--- src/rtl/mcast_group_table_pkg.sv ---
// mcast_group_table_pkg
// Shared types and constants for the multicast group table.
//   ADDR_WIDTH     - width of fabric addresses classified by the table
//   GROUP_ID_BITS  - width of a group id on the lookup and config paths
//   HIT_CNT_WIDTH  - width of the optional per-entry hit counters
//   cfg_op_e       - runtime config command encoding
package mcast_group_table_pkg;

    localparam int ADDR_WIDTH    = 32;
    localparam int GROUP_ID_BITS = 4;
    localparam int HIT_CNT_WIDTH = 16;

    typedef enum logic [1:0] {
        CFG_WRITE      = 2'd0,
        CFG_INVALIDATE = 2'd1,
        CFG_READ       = 2'd2,
        CFG_RSVD       = 2'd3
    } cfg_op_e;

endpackage

--- src/rtl/mcast_group_table_if.sv ---
// mcast_group_table_if
// Bundles the lookup, result and config channels of the multicast group table.
//   lookup_*  : request from command decode (valid/ready)
//   result_*, member_mask, group_id, is_multicast_addr : registered result (valid/ready)
//   cfg_*     : single-cycle config strobe and WRITE payload
//   cfg_rd_*  : read-back data, cfg_rd_valid pulses one cycle
// modport master drives requests/config; modport slave is the table.
interface mcast_group_table_if #(
    parameter int NUM_PORTS = 4
);
    import mcast_group_table_pkg::*;

    logic                     lookup_valid;
    logic                     lookup_ready;
    logic [ADDR_WIDTH-1:0]    lookup_addr;

    logic                     result_valid;
    logic                     result_ready;
    logic [NUM_PORTS-1:0]     member_mask;
    logic [GROUP_ID_BITS-1:0] group_id;
    logic                     is_multicast_addr;

    logic                     cfg_valid;
    cfg_op_e                  cfg_op;
    logic [GROUP_ID_BITS-1:0] cfg_group_id;
    logic [ADDR_WIDTH-1:0]    cfg_base_addr;
    logic [ADDR_WIDTH-1:0]    cfg_addr_mask;
    logic [NUM_PORTS-1:0]     cfg_member_mask;

    logic                     cfg_rd_valid;
    logic [ADDR_WIDTH-1:0]    cfg_rd_base;
    logic [ADDR_WIDTH-1:0]    cfg_rd_mask;
    logic [NUM_PORTS-1:0]     cfg_rd_members;
    logic                     cfg_rd_entry_valid;
    logic [HIT_CNT_WIDTH-1:0] cfg_rd_hits;

    modport master (
        output lookup_valid, lookup_addr, result_ready,
        output cfg_valid, cfg_op, cfg_group_id, cfg_base_addr, cfg_addr_mask, cfg_member_mask,
        input  lookup_ready, result_valid, member_mask, group_id, is_multicast_addr,
        input  cfg_rd_valid, cfg_rd_base, cfg_rd_mask, cfg_rd_members, cfg_rd_entry_valid, cfg_rd_hits
    );

    modport slave (
        input  lookup_valid, lookup_addr, result_ready,
        input  cfg_valid, cfg_op, cfg_group_id, cfg_base_addr, cfg_addr_mask, cfg_member_mask,
        output lookup_ready, result_valid, member_mask, group_id, is_multicast_addr,
        output cfg_rd_valid, cfg_rd_base, cfg_rd_mask, cfg_rd_members, cfg_rd_entry_valid, cfg_rd_hits
    );

endinterface

--- src/rtl/mcast_group_table_group_match_enc.sv ---
// group_match_enc
// Combinational priority encoder for the table match vector.
//   match_i     - one bit per entry, set when that entry matches
//   any_match_o - at least one entry matched
//   idx_o       - lowest matching index (0 when nothing matched)
module group_match_enc #(
    parameter int NUM_GROUPS = 8,
    parameter int IDX_W      = $clog2(NUM_GROUPS)
) (
    input  logic [NUM_GROUPS-1:0] match_i,
    output logic                  any_match_o,
    output logic [IDX_W-1:0]      idx_o
);

    // Scan from the top down so the lowest set bit is the last one written.
    always_comb begin
        any_match_o = |match_i;
        idx_o       = '0;
        for (int i = NUM_GROUPS - 1; i >= 0; i--) begin
            if (match_i[i]) begin
                idx_o = IDX_W'(i);
            end
        end
    end

endmodule

--- src/rtl/mcast_group_table.sv ---
// mcast_group_table
// Maps a LOAD_REDUCE / STORE_MC address to a participant node mask and group
// id through a one-stage registered lookup, with runtime WRITE / INVALIDATE /
// READ of table entries.
//   clk, rst_n : clock, asynchronous active-low reset
//   bus        : mcast_group_table_if.slave (lookup, result, config, read-back)
// Optional build macro MCAST_HIT_CNT_EN adds a 16-bit saturating hit counter
// per entry; without it cfg_rd_hits reads as zero.
module mcast_group_table
    import mcast_group_table_pkg::*;
#(
    parameter int                    NUM_PORTS    = 4,
    parameter int                    NUM_GROUPS   = 8,
    parameter int                    NODE_SEL_LSB = 12,
    parameter logic [ADDR_WIDTH-1:0] GROUP0_BASE  = 32'h1000_0000,
    parameter logic [ADDR_WIDTH-1:0] GROUP0_MASK  = 32'hF000_0000,
    parameter logic [ADDR_WIDTH-1:0] GROUP1_BASE  = 32'h2000_0000,
    parameter logic [ADDR_WIDTH-1:0] GROUP1_MASK  = 32'hF000_0000,
    parameter logic [ADDR_WIDTH-1:0] GROUP2_BASE  = 32'h3000_0000,
    parameter logic [ADDR_WIDTH-1:0] GROUP2_MASK  = 32'hF000_0000
) (
    input  logic              clk,
    input  logic              rst_n,
    mcast_group_table_if.slave bus
);

    localparam int IDX_W = $clog2(NUM_GROUPS);
    localparam int SEL_W = $clog2(NUM_PORTS);
    localparam int HALF  = NUM_PORTS / 2;
    localparam logic [NUM_PORTS-1:0] LOW_HALF  = {{HALF{1'b0}}, {HALF{1'b1}}};
    localparam logic [NUM_PORTS-1:0] HIGH_HALF = ~LOW_HALF;

    // The member vector width follows NUM_PORTS, so the entry type lives here.
    typedef struct packed {
        logic                  valid;
        logic [ADDR_WIDTH-1:0] base;
        logic [ADDR_WIDTH-1:0] mask;
        logic [NUM_PORTS-1:0]  members;
    } group_entry_t;

    function automatic group_entry_t resetEntry(input int idx);
        group_entry_t e;
        e = '0;
        case (idx)
            0: begin e.valid = 1'b1; e.base = GROUP0_BASE; e.mask = GROUP0_MASK; e.members = '1;        end
            1: begin e.valid = 1'b1; e.base = GROUP1_BASE; e.mask = GROUP1_MASK; e.members = LOW_HALF;  end
            2: begin e.valid = 1'b1; e.base = GROUP2_BASE; e.mask = GROUP2_MASK; e.members = HIGH_HALF; end
            default: ;
        endcase
        return e;
    endfunction

    group_entry_t              entries_q [NUM_GROUPS];
    group_entry_t              entries_d [NUM_GROUPS];
    logic [NUM_GROUPS-1:0]     matchVec;
    logic                      anyMatch;
    logic [IDX_W-1:0]          matchIdx;
    logic [SEL_W-1:0]          nodeSel;
    logic [NUM_PORTS-1:0]      missMask;
    logic                      accept;
    logic                      cfgInRange;
    logic [IDX_W-1:0]          cfgIdx;
    logic                      cfgWrite;
    logic                      cfgInval;
    logic                      cfgRead;
    logic [HIT_CNT_WIDTH-1:0]  rdHitsSel;

    logic                      resValid_q;
    logic [NUM_PORTS-1:0]      resMask_q;
    logic [GROUP_ID_BITS-1:0]  resId_q;
    logic                      resMc_q;

    logic                      rdValid_q;
    logic [ADDR_WIDTH-1:0]     rdBase_q;
    logic [ADDR_WIDTH-1:0]     rdMask_q;
    logic [NUM_PORTS-1:0]      rdMembers_q;
    logic                      rdEntryValid_q;
    logic [HIT_CNT_WIDTH-1:0]  rdHits_q;

    // Ready depends only on the output register and the downstream ready,
    // never on lookup_valid, so there is no valid->ready combinational path.
    assign bus.lookup_ready = !resValid_q || bus.result_ready;
    assign accept           = bus.lookup_valid && bus.lookup_ready;

    assign nodeSel  = bus.lookup_addr[NODE_SEL_LSB +: SEL_W];
    assign missMask = {{(NUM_PORTS-1){1'b0}}, 1'b1} << nodeSel;

    // Out-of-range ids are filtered here so writes/invalidates become no-ops.
    assign cfgInRange = (32'(bus.cfg_group_id) < NUM_GROUPS);
    assign cfgIdx     = bus.cfg_group_id[IDX_W-1:0];
    assign cfgWrite   = bus.cfg_valid && (bus.cfg_op == CFG_WRITE) && cfgInRange;
    assign cfgInval   = bus.cfg_valid && (bus.cfg_op == CFG_INVALIDATE) && cfgInRange;
    assign cfgRead    = bus.cfg_valid && (bus.cfg_op == CFG_READ);

    // Matching looks at the registered table, so a same-cycle config update
    // only affects lookups accepted from the next cycle on.
    always_comb begin
        matchVec = '0;
        for (int i = 0; i < NUM_GROUPS; i++) begin
            matchVec[i] = entries_q[i].valid &&
                          ((bus.lookup_addr & entries_q[i].mask) == entries_q[i].base);
        end
    end

    group_match_enc #(
        .NUM_GROUPS (NUM_GROUPS),
        .IDX_W      (IDX_W)
    ) u_enc (
        .match_i     (matchVec),
        .any_match_o (anyMatch),
        .idx_o       (matchIdx)
    );

    // Next table state: WRITE replaces the whole entry, INVALIDATE only drops
    // the valid bit so a later READ still shows the old fields.
    always_comb begin
        for (int i = 0; i < NUM_GROUPS; i++) begin
            entries_d[i] = entries_q[i];
        end
        if (cfgWrite) begin
            entries_d[cfgIdx].valid   = 1'b1;
            entries_d[cfgIdx].base    = bus.cfg_base_addr;
            entries_d[cfgIdx].mask    = bus.cfg_addr_mask;
            entries_d[cfgIdx].members = bus.cfg_member_mask;
        end
        if (cfgInval) begin
            entries_d[cfgIdx].valid = 1'b0;
        end
    end

    // Table storage, restored to the parameter defaults on reset.
    always_ff @(posedge clk or negedge rst_n) begin
        if (!rst_n) begin
            for (int i = 0; i < NUM_GROUPS; i++) begin
                entries_q[i] <= resetEntry(i);
            end
        end else begin
            for (int i = 0; i < NUM_GROUPS; i++) begin
                entries_q[i] <= entries_d[i];
            end
        end
    end

`ifdef MCAST_HIT_CNT_EN
    logic [HIT_CNT_WIDTH-1:0] hitCnt_q [NUM_GROUPS];
    logic [HIT_CNT_WIDTH-1:0] hitCnt_d [NUM_GROUPS];

    // A WRITE clear is applied after the increment so it wins on a same-cycle hit.
    always_comb begin
        for (int i = 0; i < NUM_GROUPS; i++) begin
            hitCnt_d[i] = hitCnt_q[i];
            if (accept && anyMatch && (matchIdx == IDX_W'(i)) && (hitCnt_q[i] != '1)) begin
                hitCnt_d[i] = hitCnt_q[i] + HIT_CNT_WIDTH'(1);
            end
            if (cfgWrite && (cfgIdx == IDX_W'(i))) begin
                hitCnt_d[i] = '0;
            end
        end
    end

    // Hit counter registers.
    always_ff @(posedge clk or negedge rst_n) begin
        if (!rst_n) begin
            for (int i = 0; i < NUM_GROUPS; i++) begin
                hitCnt_q[i] <= '0;
            end
        end else begin
            for (int i = 0; i < NUM_GROUPS; i++) begin
                hitCnt_q[i] <= hitCnt_d[i];
            end
        end
    end

    assign rdHitsSel = cfgInRange ? hitCnt_d[cfgIdx] : '0;
`else
    assign rdHitsSel = '0;
`endif

    // Result register: loads on accept, otherwise drains on a handshake and
    // holds its fields while stalled.
    always_ff @(posedge clk or negedge rst_n) begin
        if (!rst_n) begin
            resValid_q <= 1'b0;
            resMask_q  <= '0;
            resId_q    <= '0;
            resMc_q    <= 1'b0;
        end else if (accept) begin
            resValid_q <= 1'b1;
            resMask_q  <= anyMatch ? entries_q[matchIdx].members : missMask;
            resId_q    <= anyMatch ? GROUP_ID_BITS'(matchIdx) : '0;
            resMc_q    <= anyMatch;
        end else if (bus.result_ready) begin
            resValid_q <= 1'b0;
        end
    end

    // Read-back capture uses next-state values so a same-cycle WRITE or
    // INVALIDATE is visible in the returned data.
    always_ff @(posedge clk or negedge rst_n) begin
        if (!rst_n) begin
            rdValid_q      <= 1'b0;
            rdBase_q       <= '0;
            rdMask_q       <= '0;
            rdMembers_q    <= '0;
            rdEntryValid_q <= 1'b0;
            rdHits_q       <= '0;
        end else begin
            rdValid_q <= cfgRead;
            if (cfgRead) begin
                rdHits_q <= rdHitsSel;
                if (cfgInRange) begin
                    rdBase_q       <= entries_d[cfgIdx].base;
                    rdMask_q       <= entries_d[cfgIdx].mask;
                    rdMembers_q    <= entries_d[cfgIdx].members;
                    rdEntryValid_q <= entries_d[cfgIdx].valid;
                end else begin
                    rdBase_q       <= '0;
                    rdMask_q       <= '0;
                    rdMembers_q    <= '0;
                    rdEntryValid_q <= 1'b0;
                end
            end
        end
    end

    assign bus.result_valid       = resValid_q;
    assign bus.member_mask        = resMask_q;
    assign bus.group_id           = resId_q;
    assign bus.is_multicast_addr  = resMc_q;
    assign bus.cfg_rd_valid       = rdValid_q;
    assign bus.cfg_rd_base        = rdBase_q;
    assign bus.cfg_rd_mask        = rdMask_q;
    assign bus.cfg_rd_members     = rdMembers_q;
    assign bus.cfg_rd_entry_valid = rdEntryValid_q;
    assign bus.cfg_rd_hits        = rdHits_q;

endmodule

--- src/flat_wrapper.sv ---
// flat-port wrapper written by rule: the top's interface ports become plain ports
module mcast_group_table_flat import mcast_group_table_pkg::*;
#(
    parameter int                    NUM_PORTS    = 4,
    parameter int                    NUM_GROUPS   = 8,
    parameter int                    NODE_SEL_LSB = 12,
    parameter logic [ADDR_WIDTH-1:0] GROUP0_BASE  = 32'h1000_0000,
    parameter logic [ADDR_WIDTH-1:0] GROUP0_MASK  = 32'hF000_0000,
    parameter logic [ADDR_WIDTH-1:0] GROUP1_BASE  = 32'h2000_0000,
    parameter logic [ADDR_WIDTH-1:0] GROUP1_MASK  = 32'hF000_0000,
    parameter logic [ADDR_WIDTH-1:0] GROUP2_BASE  = 32'h3000_0000,
    parameter logic [ADDR_WIDTH-1:0] GROUP2_MASK  = 32'hF000_0000
)
  (clk, rst_n, bus_lookup_valid, bus_lookup_addr, bus_result_ready, bus_cfg_valid, bus_cfg_op, bus_cfg_group_id, bus_cfg_base_addr, bus_cfg_addr_mask, bus_cfg_member_mask, bus_lookup_ready, bus_result_valid, bus_member_mask, bus_group_id, bus_is_multicast_addr, bus_cfg_rd_valid, bus_cfg_rd_base, bus_cfg_rd_mask, bus_cfg_rd_members, bus_cfg_rd_entry_valid, bus_cfg_rd_hits);
  mcast_group_table_if #(.NUM_PORTS(NUM_PORTS)) bus_i ();
  input  logic clk;
  input  logic rst_n;
  input wire logic [$bits(bus_i.lookup_valid)-1:0] bus_lookup_valid;
  input wire logic [$bits(bus_i.lookup_addr)-1:0] bus_lookup_addr;
  input wire logic [$bits(bus_i.result_ready)-1:0] bus_result_ready;
  input wire logic [$bits(bus_i.cfg_valid)-1:0] bus_cfg_valid;
  input wire logic [$bits(bus_i.cfg_op)-1:0] bus_cfg_op;
  input wire logic [$bits(bus_i.cfg_group_id)-1:0] bus_cfg_group_id;
  input wire logic [$bits(bus_i.cfg_base_addr)-1:0] bus_cfg_base_addr;
  input wire logic [$bits(bus_i.cfg_addr_mask)-1:0] bus_cfg_addr_mask;
  input wire logic [$bits(bus_i.cfg_member_mask)-1:0] bus_cfg_member_mask;
  output wire logic [$bits(bus_i.lookup_ready)-1:0] bus_lookup_ready;
  output wire logic [$bits(bus_i.result_valid)-1:0] bus_result_valid;
  output wire logic [$bits(bus_i.member_mask)-1:0] bus_member_mask;
  output wire logic [$bits(bus_i.group_id)-1:0] bus_group_id;
  output wire logic [$bits(bus_i.is_multicast_addr)-1:0] bus_is_multicast_addr;
  output wire logic [$bits(bus_i.cfg_rd_valid)-1:0] bus_cfg_rd_valid;
  output wire logic [$bits(bus_i.cfg_rd_base)-1:0] bus_cfg_rd_base;
  output wire logic [$bits(bus_i.cfg_rd_mask)-1:0] bus_cfg_rd_mask;
  output wire logic [$bits(bus_i.cfg_rd_members)-1:0] bus_cfg_rd_members;
  output wire logic [$bits(bus_i.cfg_rd_entry_valid)-1:0] bus_cfg_rd_entry_valid;
  output wire logic [$bits(bus_i.cfg_rd_hits)-1:0] bus_cfg_rd_hits;
  assign bus_i.lookup_valid = bus_lookup_valid;
  assign bus_i.lookup_addr = bus_lookup_addr;
  assign bus_i.result_ready = bus_result_ready;
  assign bus_i.cfg_valid = bus_cfg_valid;
  assign bus_i.cfg_op = bus_cfg_op;
  assign bus_i.cfg_group_id = bus_cfg_group_id;
  assign bus_i.cfg_base_addr = bus_cfg_base_addr;
  assign bus_i.cfg_addr_mask = bus_cfg_addr_mask;
  assign bus_i.cfg_member_mask = bus_cfg_member_mask;
  assign bus_lookup_ready = bus_i.lookup_ready;
  assign bus_result_valid = bus_i.result_valid;
  assign bus_member_mask = bus_i.member_mask;
  assign bus_group_id = bus_i.group_id;
  assign bus_is_multicast_addr = bus_i.is_multicast_addr;
  assign bus_cfg_rd_valid = bus_i.cfg_rd_valid;
  assign bus_cfg_rd_base = bus_i.cfg_rd_base;
  assign bus_cfg_rd_mask = bus_i.cfg_rd_mask;
  assign bus_cfg_rd_members = bus_i.cfg_rd_members;
  assign bus_cfg_rd_entry_valid = bus_i.cfg_rd_entry_valid;
  assign bus_cfg_rd_hits = bus_i.cfg_rd_hits;
  mcast_group_table #(.NUM_PORTS(NUM_PORTS), .NUM_GROUPS(NUM_GROUPS), .NODE_SEL_LSB(NODE_SEL_LSB), .GROUP0_BASE(GROUP0_BASE), .GROUP0_MASK(GROUP0_MASK), .GROUP1_BASE(GROUP1_BASE), .GROUP1_MASK(GROUP1_MASK), .GROUP2_BASE(GROUP2_BASE), .GROUP2_MASK(GROUP2_MASK)) u_core (.clk(clk), .rst_n(rst_n), .bus(bus_i));
endmodule
--- config.mk ---
export PLATFORM = ihp-sg13g2
export DESIGN_NAME = mcast_group_table_flat
export DESIGN_NICKNAME = d
export VERILOG_FILES = /design/src/rtl/mcast_group_table_pkg.sv /design/src/rtl/mcast_group_table_if.sv /design/src/rtl/mcast_group_table_group_match_enc.sv /design/src/rtl/mcast_group_table.sv /design/src/flat_wrapper.sv
export SDC_FILE = /design/constraint.sdc
export NUM_CORES = 2
export LEC_CHECK = 0
export ABC_AREA = 1
export BUFFER_PORTS_ARGS = -buffer_cell sg13g2_buf_4
export CAP_MARGIN = 20
export CORE_MARGIN = 20
export CORE_UTILIZATION = 45
export CTS_BUF_LIST = sg13g2_buf_4 sg13g2_buf_8 sg13g2_buf_16
export DETAILED_ROUTE_END_ITERATION = 16
export HOLD_SLACK_MARGIN = 0.12
export PLACE_DENSITY_LB_ADDON = 0.3
export SLEW_MARGIN = 20
export SYNTH_ARGS = -nofsm -noshare
export SYNTH_HDL_FRONTEND = slang
export SYNTH_HIERARCHICAL = 1
export SYNTH_SLANG_ARGS = --single-unit
--- constraint.sdc ---
create_clock -name clk -period 2 [get_ports clk]
set_clock_uncertainty 0.05 [all_clocks]
set_input_delay 0.4 -clock clk [delete_from_list [all_inputs] [get_ports clk]]
set_output_delay 0.4 -clock clk [all_outputs]
set_load 0.02 [all_outputs]
# ---- Yosys cells after proc, flatten, opt, wreduce, memory -nomap -nowiden
# Index checks and enable logic that the tools add are counted.
dict set report word_totals {
  regBits 632
  input_bits 111
  word_cells 123
}
dict set report op_classes {
  order_cmp 4
  n_eq_ne 10
  n_shift 1
  n_mux 37
  bitwise 10
  reduce_logical 20
}
# op n
set ops {}
lappend ops {{$bwmux 552} 5}
lappend ops {{$mux 552} 2}
lappend ops {{$demux 69 s3} 4}
lappend ops {{$bmux 69 s3} 2}
lappend ops {{$and 32x32->32} 8}
lappend ops {{$eq 32x32->1} 8}
lappend ops {{$mux 69} 3}
lappend ops {{$mux 68} 1}
lappend ops {{$mux 32} 2}
lappend ops {{$mux 36} 1}
lappend ops {{$mux 3} 9}
lappend ops {{$mux 4} 5}
lappend ops {{$logic_and 1x1->1} 15}
lappend ops {{$ge 4x4->1 const B} 2}
lappend ops {{$not 3->4} 2}
lappend ops {{$reduce_or 8->1} 1}
lappend ops {{$lt 4x1->1 const B} 1}
lappend ops {{$lt 4x4->1 const B} 1}
lappend ops {{$shl 1x2->4 const A} 1}
lappend ops {{$mux 1} 3}
lappend ops {{$eq 2x1->1 const B} 1}
lappend ops {{$eq 2x2->1 const B} 1}
lappend ops {{$logic_not 2->1} 1}
lappend ops {{$reduce_bool 2->1} 1}
lappend ops {{other kinds (2)} 2}

# ---- Depth between registers and ports, before layout
dict set report logic_depth {
  word_depth 16
  ltp_mapped 25
  depth_no_buf 23
}

# ---- By module
# Netlist, hierarchy kept.
# mod n_inst cells_each area_each_um2 seq_area_each_um2
set modules_own_cells {}
lappend modules_own_cells {mcast_group_table 1 4973 71320.0 30911.9}
lappend modules_own_cells {group_match_enc 1 21 205.0 0.0}

# ---- Least setup slack after synthesis
# Ideal clock, no wire load.
dict set report synth_path {
  kind {input -> register}
  start {in bus_lookup_addr[26]}
  end {reg u_core.resMask_q[1] (netlist: u_core/bus.member_mask[1])}
  setup_ns 0.123
  arrival_ns 2.020
  required_ns 1.827
  slack_ns -0.194
  stages 20
  n_path_buf 4
  path_cell_list {buf_1 > buf_2 > nand2_1 > a221oi_1 > and3_1 > nand3_1 > nor2_1 > nand2_2 > nand2_2 > nand2_2 > nand2_2 > nand2_2 > a21oi_2 > buf_2 > buf_1 > o21ai_1 > o21ai_1 > nand3_1 > a21oi_1 > a21oi_1}
}
dict set report synth_via {
  elab_chain_len 16
}
# element line
set synth_lines {}
lappend synth_lines {{start: declaration} flat_wrapper.sv:19} ;# input wire logic [$bits(bus_i.lookup_addr)-1:0] bus_lookup_addr;
lappend synth_lines {{$and 32x32->32} mcast_group_table.sv:101} ;# ((bus.lookup_addr & entries_q[i].mask) == entries_q[i].base);
lappend synth_lines {{$eq 32x32->1} mcast_group_table.sv:101}
lappend synth_lines {{$logic_and 1x1->1} mcast_group_table.sv:100} ;# matchVec[i] = entries_q[i].valid &&
lappend synth_lines {{named net u_core.matchVec[7]} mcast_group_table.sv:55} ;# logic [NUM_GROUPS-1:0] matchVec;
lappend synth_lines {{$mux 3 (8 in series)} mcast_group_table_group_match_enc.sv:20} ;# if (match_i[i]) begin
lappend synth_lines {{named net u_core.matchIdx[0]} mcast_group_table.sv:57} ;# logic [IDX_W-1:0] matchIdx;
lappend synth_lines {{$not 3->4 (implied by the code)} mcast_group_table.sv:189} ;# resMask_q <= anyMatch ? entries_q[matchIdx].members : missMask;
lappend synth_lines {{$bmux 69 s3} mcast_group_table.sv:189}
lappend synth_lines {{$mux 4 (implied by the code) (2 in series)} mcast_group_table.sv:189}
lappend synth_lines {{$mux 4} mcast_group_table.sv:189}
lappend synth_lines {{end signal: assignment} mcast_group_table.sv:189}
lappend synth_lines {{end: declaration} mcast_group_table.sv:69} ;# logic [NUM_PORTS-1:0] resMask_q;
# The timed path passes the listed nets, and every way through them passes these cells. The select of a mux whose other input is x is not followed.
# A chain may end at the register's enable or synchronous reset.

# ---- Final worst setup path
dict set report layout_path {
  start {reg u_core/entries_q[10] (netlist bit)}
  end {reg u_core.resMask_q[3] (netlist: u_core/bus.member_mask[3])}
}
dict set report layout_via {
  elab_chain_len 16
}
# element line
set layout_lines {}
lappend layout_lines {{start: declaration} mcast_group_table.sv:53} ;# group_entry_t entries_q [NUM_GROUPS];
lappend layout_lines {{start signal: indexed assignment} mcast_group_table.sv:135} ;# entries_q[i] <= resetEntry(i);
lappend layout_lines {{start signal: indexed assignment} mcast_group_table.sv:139} ;# entries_q[i] <= entries_d[i];
lappend layout_lines {{$and 32x32->32} mcast_group_table.sv:101}
lappend layout_lines {{$eq 32x32->1} mcast_group_table.sv:101}
lappend layout_lines {{$logic_and 1x1->1} mcast_group_table.sv:100}
lappend layout_lines {{named net u_core.matchVec[7]} mcast_group_table.sv:55}
lappend layout_lines {{$mux 3 (8 in series)} mcast_group_table_group_match_enc.sv:20}
lappend layout_lines {{named net u_core.matchIdx[0]} mcast_group_table.sv:57}
lappend layout_lines {{$not 3->4 (implied by the code)} mcast_group_table.sv:189}
lappend layout_lines {{$bmux 69 s3} mcast_group_table.sv:189}
lappend layout_lines {{$mux 4 (implied by the code) (2 in series)} mcast_group_table.sv:189}
lappend layout_lines {{$mux 4} mcast_group_table.sv:189}
# The timed path passes the listed nets, and every way through them passes these cells. The select of a mux whose other input is x is not followed.

==> report_table.html <==
<table>
<tr><th>Metric</th><th>Value</th></tr>
<tr><th colspan="2">Status</th></tr>
<tr><td>Run status</td><td>finished, violations left</td></tr>
<tr><td>Violations in the final reports</td><td>fanout limit, setup timing</td></tr>
<tr><th colspan="2">Synth</th></tr>
<tr><td>Synth Register Bits</td><td>631</td></tr>
<tr><td>Top cell type's share of synthesized area</td><td>43.2%</td></tr>
<tr><td>Post-synthesis area per instance</td><td>14.3 sq um</td></tr>
<tr><td>Largest cells by area after synthesis</td><td>sg13g2_dfrbpq_1 43%, sg13g2_nand3_1 13%, sg13g2_nand2_1 10%</td></tr>
<tr><td>Unique masters post-synth</td><td>36</td></tr>
<tr><td>Post-synth design cell area</td><td>0.0715 sq mm</td></tr>
<tr><td>Total number of yosys warnings</td><td>5</td></tr>
<tr><td>Number of cells produced by synthesis</td><td>4994</td></tr>
<tr><td>Area leader, netlist</td><td>sg13g2_dfrbpq_1</td></tr>
<tr><td>Fraction of the yosys area taken by sequential cells</td><td>43.2%</td></tr>
<tr><th colspan="2">Routing</th></tr>
<tr><td>Mean routed wirelength per cell</td><td>37.9 um</td></tr>
<tr><td>Detail Route Metal3 WL</td><td>115000 um</td></tr>
<tr><td>Vias per inst</td><td>6.40</td></tr>
<tr><td>Antenna Violating Nets Remaining</td><td>0</td></tr>
<tr><td>Routed wl Metal4</td><td>21400 um</td></tr>
<tr><td>Via Count</td><td>40300</td></tr>
<tr><td>Total Wirelength</td><td>239000 um</td></tr>
<tr><td>First-pass iteration count of the detailed router</td><td>5</td></tr>
<tr><td>Post-route Metal2 wirelength</td><td>98000 um</td></tr>
<tr><td>DRC marker count from the first detailed-route iteration</td><td>3325</td></tr>
<tr><td>Detailed-route DRC error count</td><td>0</td></tr>
<tr><th colspan="2">Pwr</th></tr>
<tr><td>Net switching component of the power</td><td>9.04 mW</td></tr>
<tr><td>Total Power Consumption</td><td>38.4 mW</td></tr>
<tr><td>Static power due to leakage</td><td>4960 nW</td></tr>
<tr><td>Share of power burned in combinational logic</td><td>17.1%</td></tr>
<tr><td>Sequential share of power</td><td>54.0%</td></tr>
<tr><td>Proportion of power drawn by the clock network</td><td>28.9%</td></tr>
<tr><td>Cell-internal power</td><td>29.3 mW</td></tr>
<tr><td>Power Dens Cells</td><td>445 mW/mm^2</td></tr>
<tr><td>Worst voltage drop across the vdd grid</td><td>13.2 mV</td></tr>
<tr><td>Fraction of power spent switching nets</td><td>23.5%</td></tr>
<tr><th colspan="2">Clock network</th></tr>
<tr><td>Clk root buf</td><td>sg13g2_buf_16</td></tr>
<tr><td># clock sinks</td><td>631</td></tr>
<tr><td>CTS tree</td><td>built</td></tr>
<tr><td>CTS clk-pin slew, worst paths</td><td>30 ps</td></tr>
<tr><td>Depth of the CTS H-tree</td><td>4</td></tr>
<tr><td>Clock buffers created by TritonCTS</td><td>96</td></tr>
<tr><td>Clock Path Buffers</td><td>3</td></tr>
<tr><td>Clock Latency Late Sink</td><td>370 ps</td></tr>
<tr><th colspan="2">GRT</th></tr>
<tr><td>Initial antenna violation count</td><td>1</td></tr>
<tr><td>First-pass GRT wire length</td><td>330000 um</td></tr>
<tr><td>Global routing usage summed across all routing layers</td><td>15.8%</td></tr>
<tr><td>Largest net degree at the start of global routing</td><td>17</td></tr>
<tr><td>Remaining global-route overflow</td><td>0</td></tr>
<tr><td>Via count of the first global-routing pass</td><td>39000</td></tr>
<tr><th colspan="2">Floorplanning</th></tr>
<tr><td>Number of placement rows</td><td>104</td></tr>
<tr><td>Die span in y</td><td>439 um</td></tr>
<tr><td>Core area</td><td>0.157 sq mm</td></tr>
<tr><td>Initial Utilization</td><td>45.7%</td></tr>
<tr><td>Num tapcells</td><td>0</td></tr>
<tr><td>Floorplan die area</td><td>0.192 sq mm</td></tr>
<tr><td>I/O pin total</td><td>208</td></tr>
<tr><td>X dimension of the die</td><td>439 um</td></tr>
<tr><th colspan="2">Placed design</th></tr>
<tr><td>Post-Place Worst Slack</td><td>-826 ps</td></tr>
<tr><td>Number of port buffers</td><td>190</td></tr>
<tr><td>Dpl hpwl</td><td>200000 um</td></tr>
<tr><td>Gpl congestion</td><td>0.695</td></tr>
<tr><th colspan="2">Critical path</th></tr>
<tr><td>Worst Path Required</td><td>2190 ps</td></tr>
<tr><td>Worst setup path category</td><td>reg -&gt; reg</td></tr>
<tr><td>Kind of launch point of the worst setup path</td><td>flop</td></tr>
<tr><td>Worst stage delay on the critical path</td><td>210 ps</td></tr>
<tr><td>Chain of cells forming the critical path</td><td>nand2_1 -&gt; nand2_1 -&gt; o21ai_1 -&gt; nor3_1 -&gt; and3_1 -&gt; nand3_1 -&gt; nor2_2 -&gt; nand2_2 -&gt; nand2_2 -&gt; nand2_2 -&gt; nand2_2 -&gt; nand2_2 -&gt; a21oi_2 -&gt; buf_8 -&gt; buf_16 -&gt; nor2_2 -&gt; a21oi_2 -&gt; nand2_1 -&gt; nand3_1 -&gt; nand3_1 -&gt; a21oi_1 -&gt; a21oi_1</td></tr>
<tr><td>Cell occurring most often along the worst timing path</td><td>sg13g2_nand2_2</td></tr>
<tr><td>CP Capture Type</td><td>flop</td></tr>
<tr><td>Signal arrival time at the worst endpoint</td><td>2480 ps</td></tr>
<tr><td>Cell at the slowest stage of the critical path</td><td>sg13g2_dfrbpq_1</td></tr>
<tr><td>Maximum fanout encountered on the critical timing path</td><td>6</td></tr>
<tr><th colspan="2">Final layout</th></tr>
<tr><td>Antenna diode count</td><td>0</td></tr>
<tr><td>Final design utilization</td><td>55.1%</td></tr>
<tr><td>Most frequent standard cell in the layout excluding fill and tap cells</td><td>sg13g2_nand3_1</td></tr>
<tr><td>Fraction of final layout cells sized beyond drive strength 1</td><td>19.3%</td></tr>
<tr><td>Growth of design area from synthesis to finish</td><td>20.6%</td></tr>
<tr><td>Top library cells by usage in the layout, fill and taps aside</td><td>1033 x sg13g2_nand3_1, 996 x sg13g2_nand2_1, 940 x sg13g2_buf_1</td></tr>
<tr><td>Total Nets Final</td><td>6410</td></tr>
<tr><th colspan="2">Timing</th></tr>
<tr><td>Final-report setup violation count</td><td>7</td></tr>
<tr><td>Max Fclk</td><td>437 MHz</td></tr>
<tr><td>Final critical path time including I/O delays and setup</td><td>2290 ps</td></tr>
<tr><td>Worst setup slack after layout</td><td>-288 ps</td></tr>
<tr><td>Share of the cycle needed by the critical path after routing</td><td>114%</td></tr>
<tr><td>Final count of pins violating max slew</td><td>0</td></tr>
<tr><td>Transition time of the tightest slew-check pin</td><td>413 ps</td></tr>
<tr><td>Final hold violations</td><td>0</td></tr>
<tr><td>Pins over their fanout limit</td><td>1</td></tr>
<tr><td>RSZ-0062 raised after global routing</td><td>true</td></tr>
<tr><td>Slew Limit Headroom</td><td>83.5%</td></tr>
<tr><th colspan="2">Job</th></tr>
<tr><td>Max Cap Viol</td><td>0</td></tr>
<tr><th colspan="2">Hold path</th></tr>
<tr><td>Worst hold-check path type</td><td>in -&gt; reg</td></tr>
</table>
-- flip-flops by register name (all words and copies together) (netlist names) --
| name | cells |
|---|---|
| u_core/bus.cfg_rd_mask | 32 |
| u_core/bus.result_valid | 1 |
| u_core/entries_q | 552 |
| u_core/bus.member_mask | 4 |
| u_core/bus.cfg_rd_members | 4 |
| u_core/bus.cfg_rd_valid | 1 |
| u_core/bus.is_multicast_addr | 1 |
| u_core/bus.cfg_rd_base | 32 |
| u_core/bus.group_id | 3 |
| u_core/bus.cfg_rd_entry_valid | 1 |
-- path summary, 6_finish.rpt --
path                       slack [ps]  depth (start not counted)                                  start                               endpoint
setup / recovery                 -290                         22         u_core/entries_q[10]$_DFF_PN0_  u_core/bus.member_mask[3]$_DFFE_PN0P_
hold / removal                    220                          3                  bus_cfg_addr_mask[29]        u_core/entries_q[102]$_DFF_PN0_
setup reg to reg                 -290                         22         u_core/entries_q[10]$_DFF_PN0_  u_core/bus.member_mask[3]$_DFFE_PN0P_
hold reg to reg                   240                          2  u_core/bus.member_mask[1]$_DFFE_PN0P_  u_core/bus.member_mask[1]$_DFFE_PN0P_
max in group asynchronous         880                          5                                  rst_n        u_core/entries_q[214]$_DFF_PN0_
min in group asynchronous         350                          2                                  rst_n        u_core/entries_q[416]$_DFF_PN0_
-- kinds of logic (layout without fill, tap and decap cells) --
logic type / count (synthesis) / after routing / synth area share, %
compound gates: 204 / 204 / 2.82
xor+xnor: 94 / 94 / 1.91
buf+inv: 620 / 1909 / 9.91
flops: 631 / 631 / 43.2
other cells: 1 / 17 / 0.0101
simple gates: 3444 / 3444 / 42.1
-- metrics by stage --
step	instance area [sq um]	std cells	TNS, ps	hold WS (ps)
after floorplan	71800	5010	0	225
after global placement	81600	6189	-4680	235
after detailed placement	81600	6193	-7970	239
after CTS	86200	6298	-481	144
after global routing	86300	6299	-1100	131
final	86300	6299	-1190	217
-- power groups by stage --
stage / registers (mW) / logic, mW / clock network (mW)
finish: 20.7 / 6.57 / 11.1
global route: 20.8 / 7.01 / 11.5
CTS: 20.6 / 6.44 / 11.0
detailed placement: 20.7 / 6.38 / 0
global placement: 20.8 / 6.28 / 0
floorplan: 20.2 / 3.36 / 0
-- critical path, delay by kind of cell (launching register included) --
kind,cells,cell delay (ps)
and+or+nand+nor,15,1270
AOI/OAI and AO/OA,5,450
buffers and inverters,2,220
DFF,1,210
-- synth_stat cells --
| cell | number |
|---|---|
| sg13g2_nand3b_1 | 2 |
| sg13g2_a21o_1 | 5 |
| sg13g2_a21oi_2 | 1 |
| sg13g2_nor3_1 | 20 |
| sg13g2_buf_2 | 125 |
| sg13g2_nor3_2 | 4 |
| sg13g2_nor2b_1 | 8 |
| sg13g2_buf_8 | 90 |
| sg13g2_buf_16 | 26 |
| sg13g2_inv_4 | 5 |
| sg13g2_nand4_1 | 31 |
| sg13g2_tielo | 1 |
| sg13g2_nor4_1 | 15 |
| sg13g2_dfrbpq_1 | 631 |
| sg13g2_buf_1 | 60 |
| sg13g2_and3_1 | 2 |
| sg13g2_or2_1 | 2 |
| sg13g2_xnor2_1 | 67 |
| sg13g2_nand2_2 | 398 |
| sg13g2_a221oi_1 | 7 |
| sg13g2_inv_2 | 3 |
| sg13g2_and2_1 | 397 |
| sg13g2_a21oi_1 | 48 |
| sg13g2_nand2b_2 | 1 |
| sg13g2_xor2_1 | 27 |
| sg13g2_o21ai_1 | 83 |
| sg13g2_nor2_2 | 73 |
| sg13g2_nand2_1 | 1006 |
| sg13g2_a22oi_1 | 60 |
| sg13g2_nor2_1 | 157 |
| sg13g2_nand3_1 | 1033 |
| sg13g2_nand2b_1 | 293 |
| sg13g2_inv_1 | 262 |
| sg13g2_buf_4 | 49 |
| sg13g2_nor2b_2 | 1 |
| sg13g2_nor4_2 | 1 |
-- per-layer routing --
metal   share of wire, %  GRT usage [%]  vias up
Metal2                41           33.1    18700
Metal5               1.7          0.687        -
Metal4               8.9           1.72      180
Metal3                48           28.1     2187
Metal1                 -              -    19200
-- area by class of cell --
| type | instances | area (sq um) |
|---|---|---|
| Clock buffer | 97 | 4400 |
| Sequential cell | 631 | 30900 |
| Inverter | 270 | 1520 |
| Clock inverter | 1 | 5.44 |
| Fill cell | 8901 | 70300 |
| Timing Repair Buffer | 1541 | 15600 |
| Tie cell | 17 | 123 |
| Multi-Input combinational cell | 3742 | 33700 |
-- timing repair --
item / 4_1_cts / 5_1_grt
hold endpoints to repair: 9 / 0
setup buffers: 4 / 1
hold buffers: 4 / 0
pin swaps: 26 / 10
setup endpoints to repair: 6 / 7
resized for setup: 26 / 6
Power figures use the tool's default switching activity.
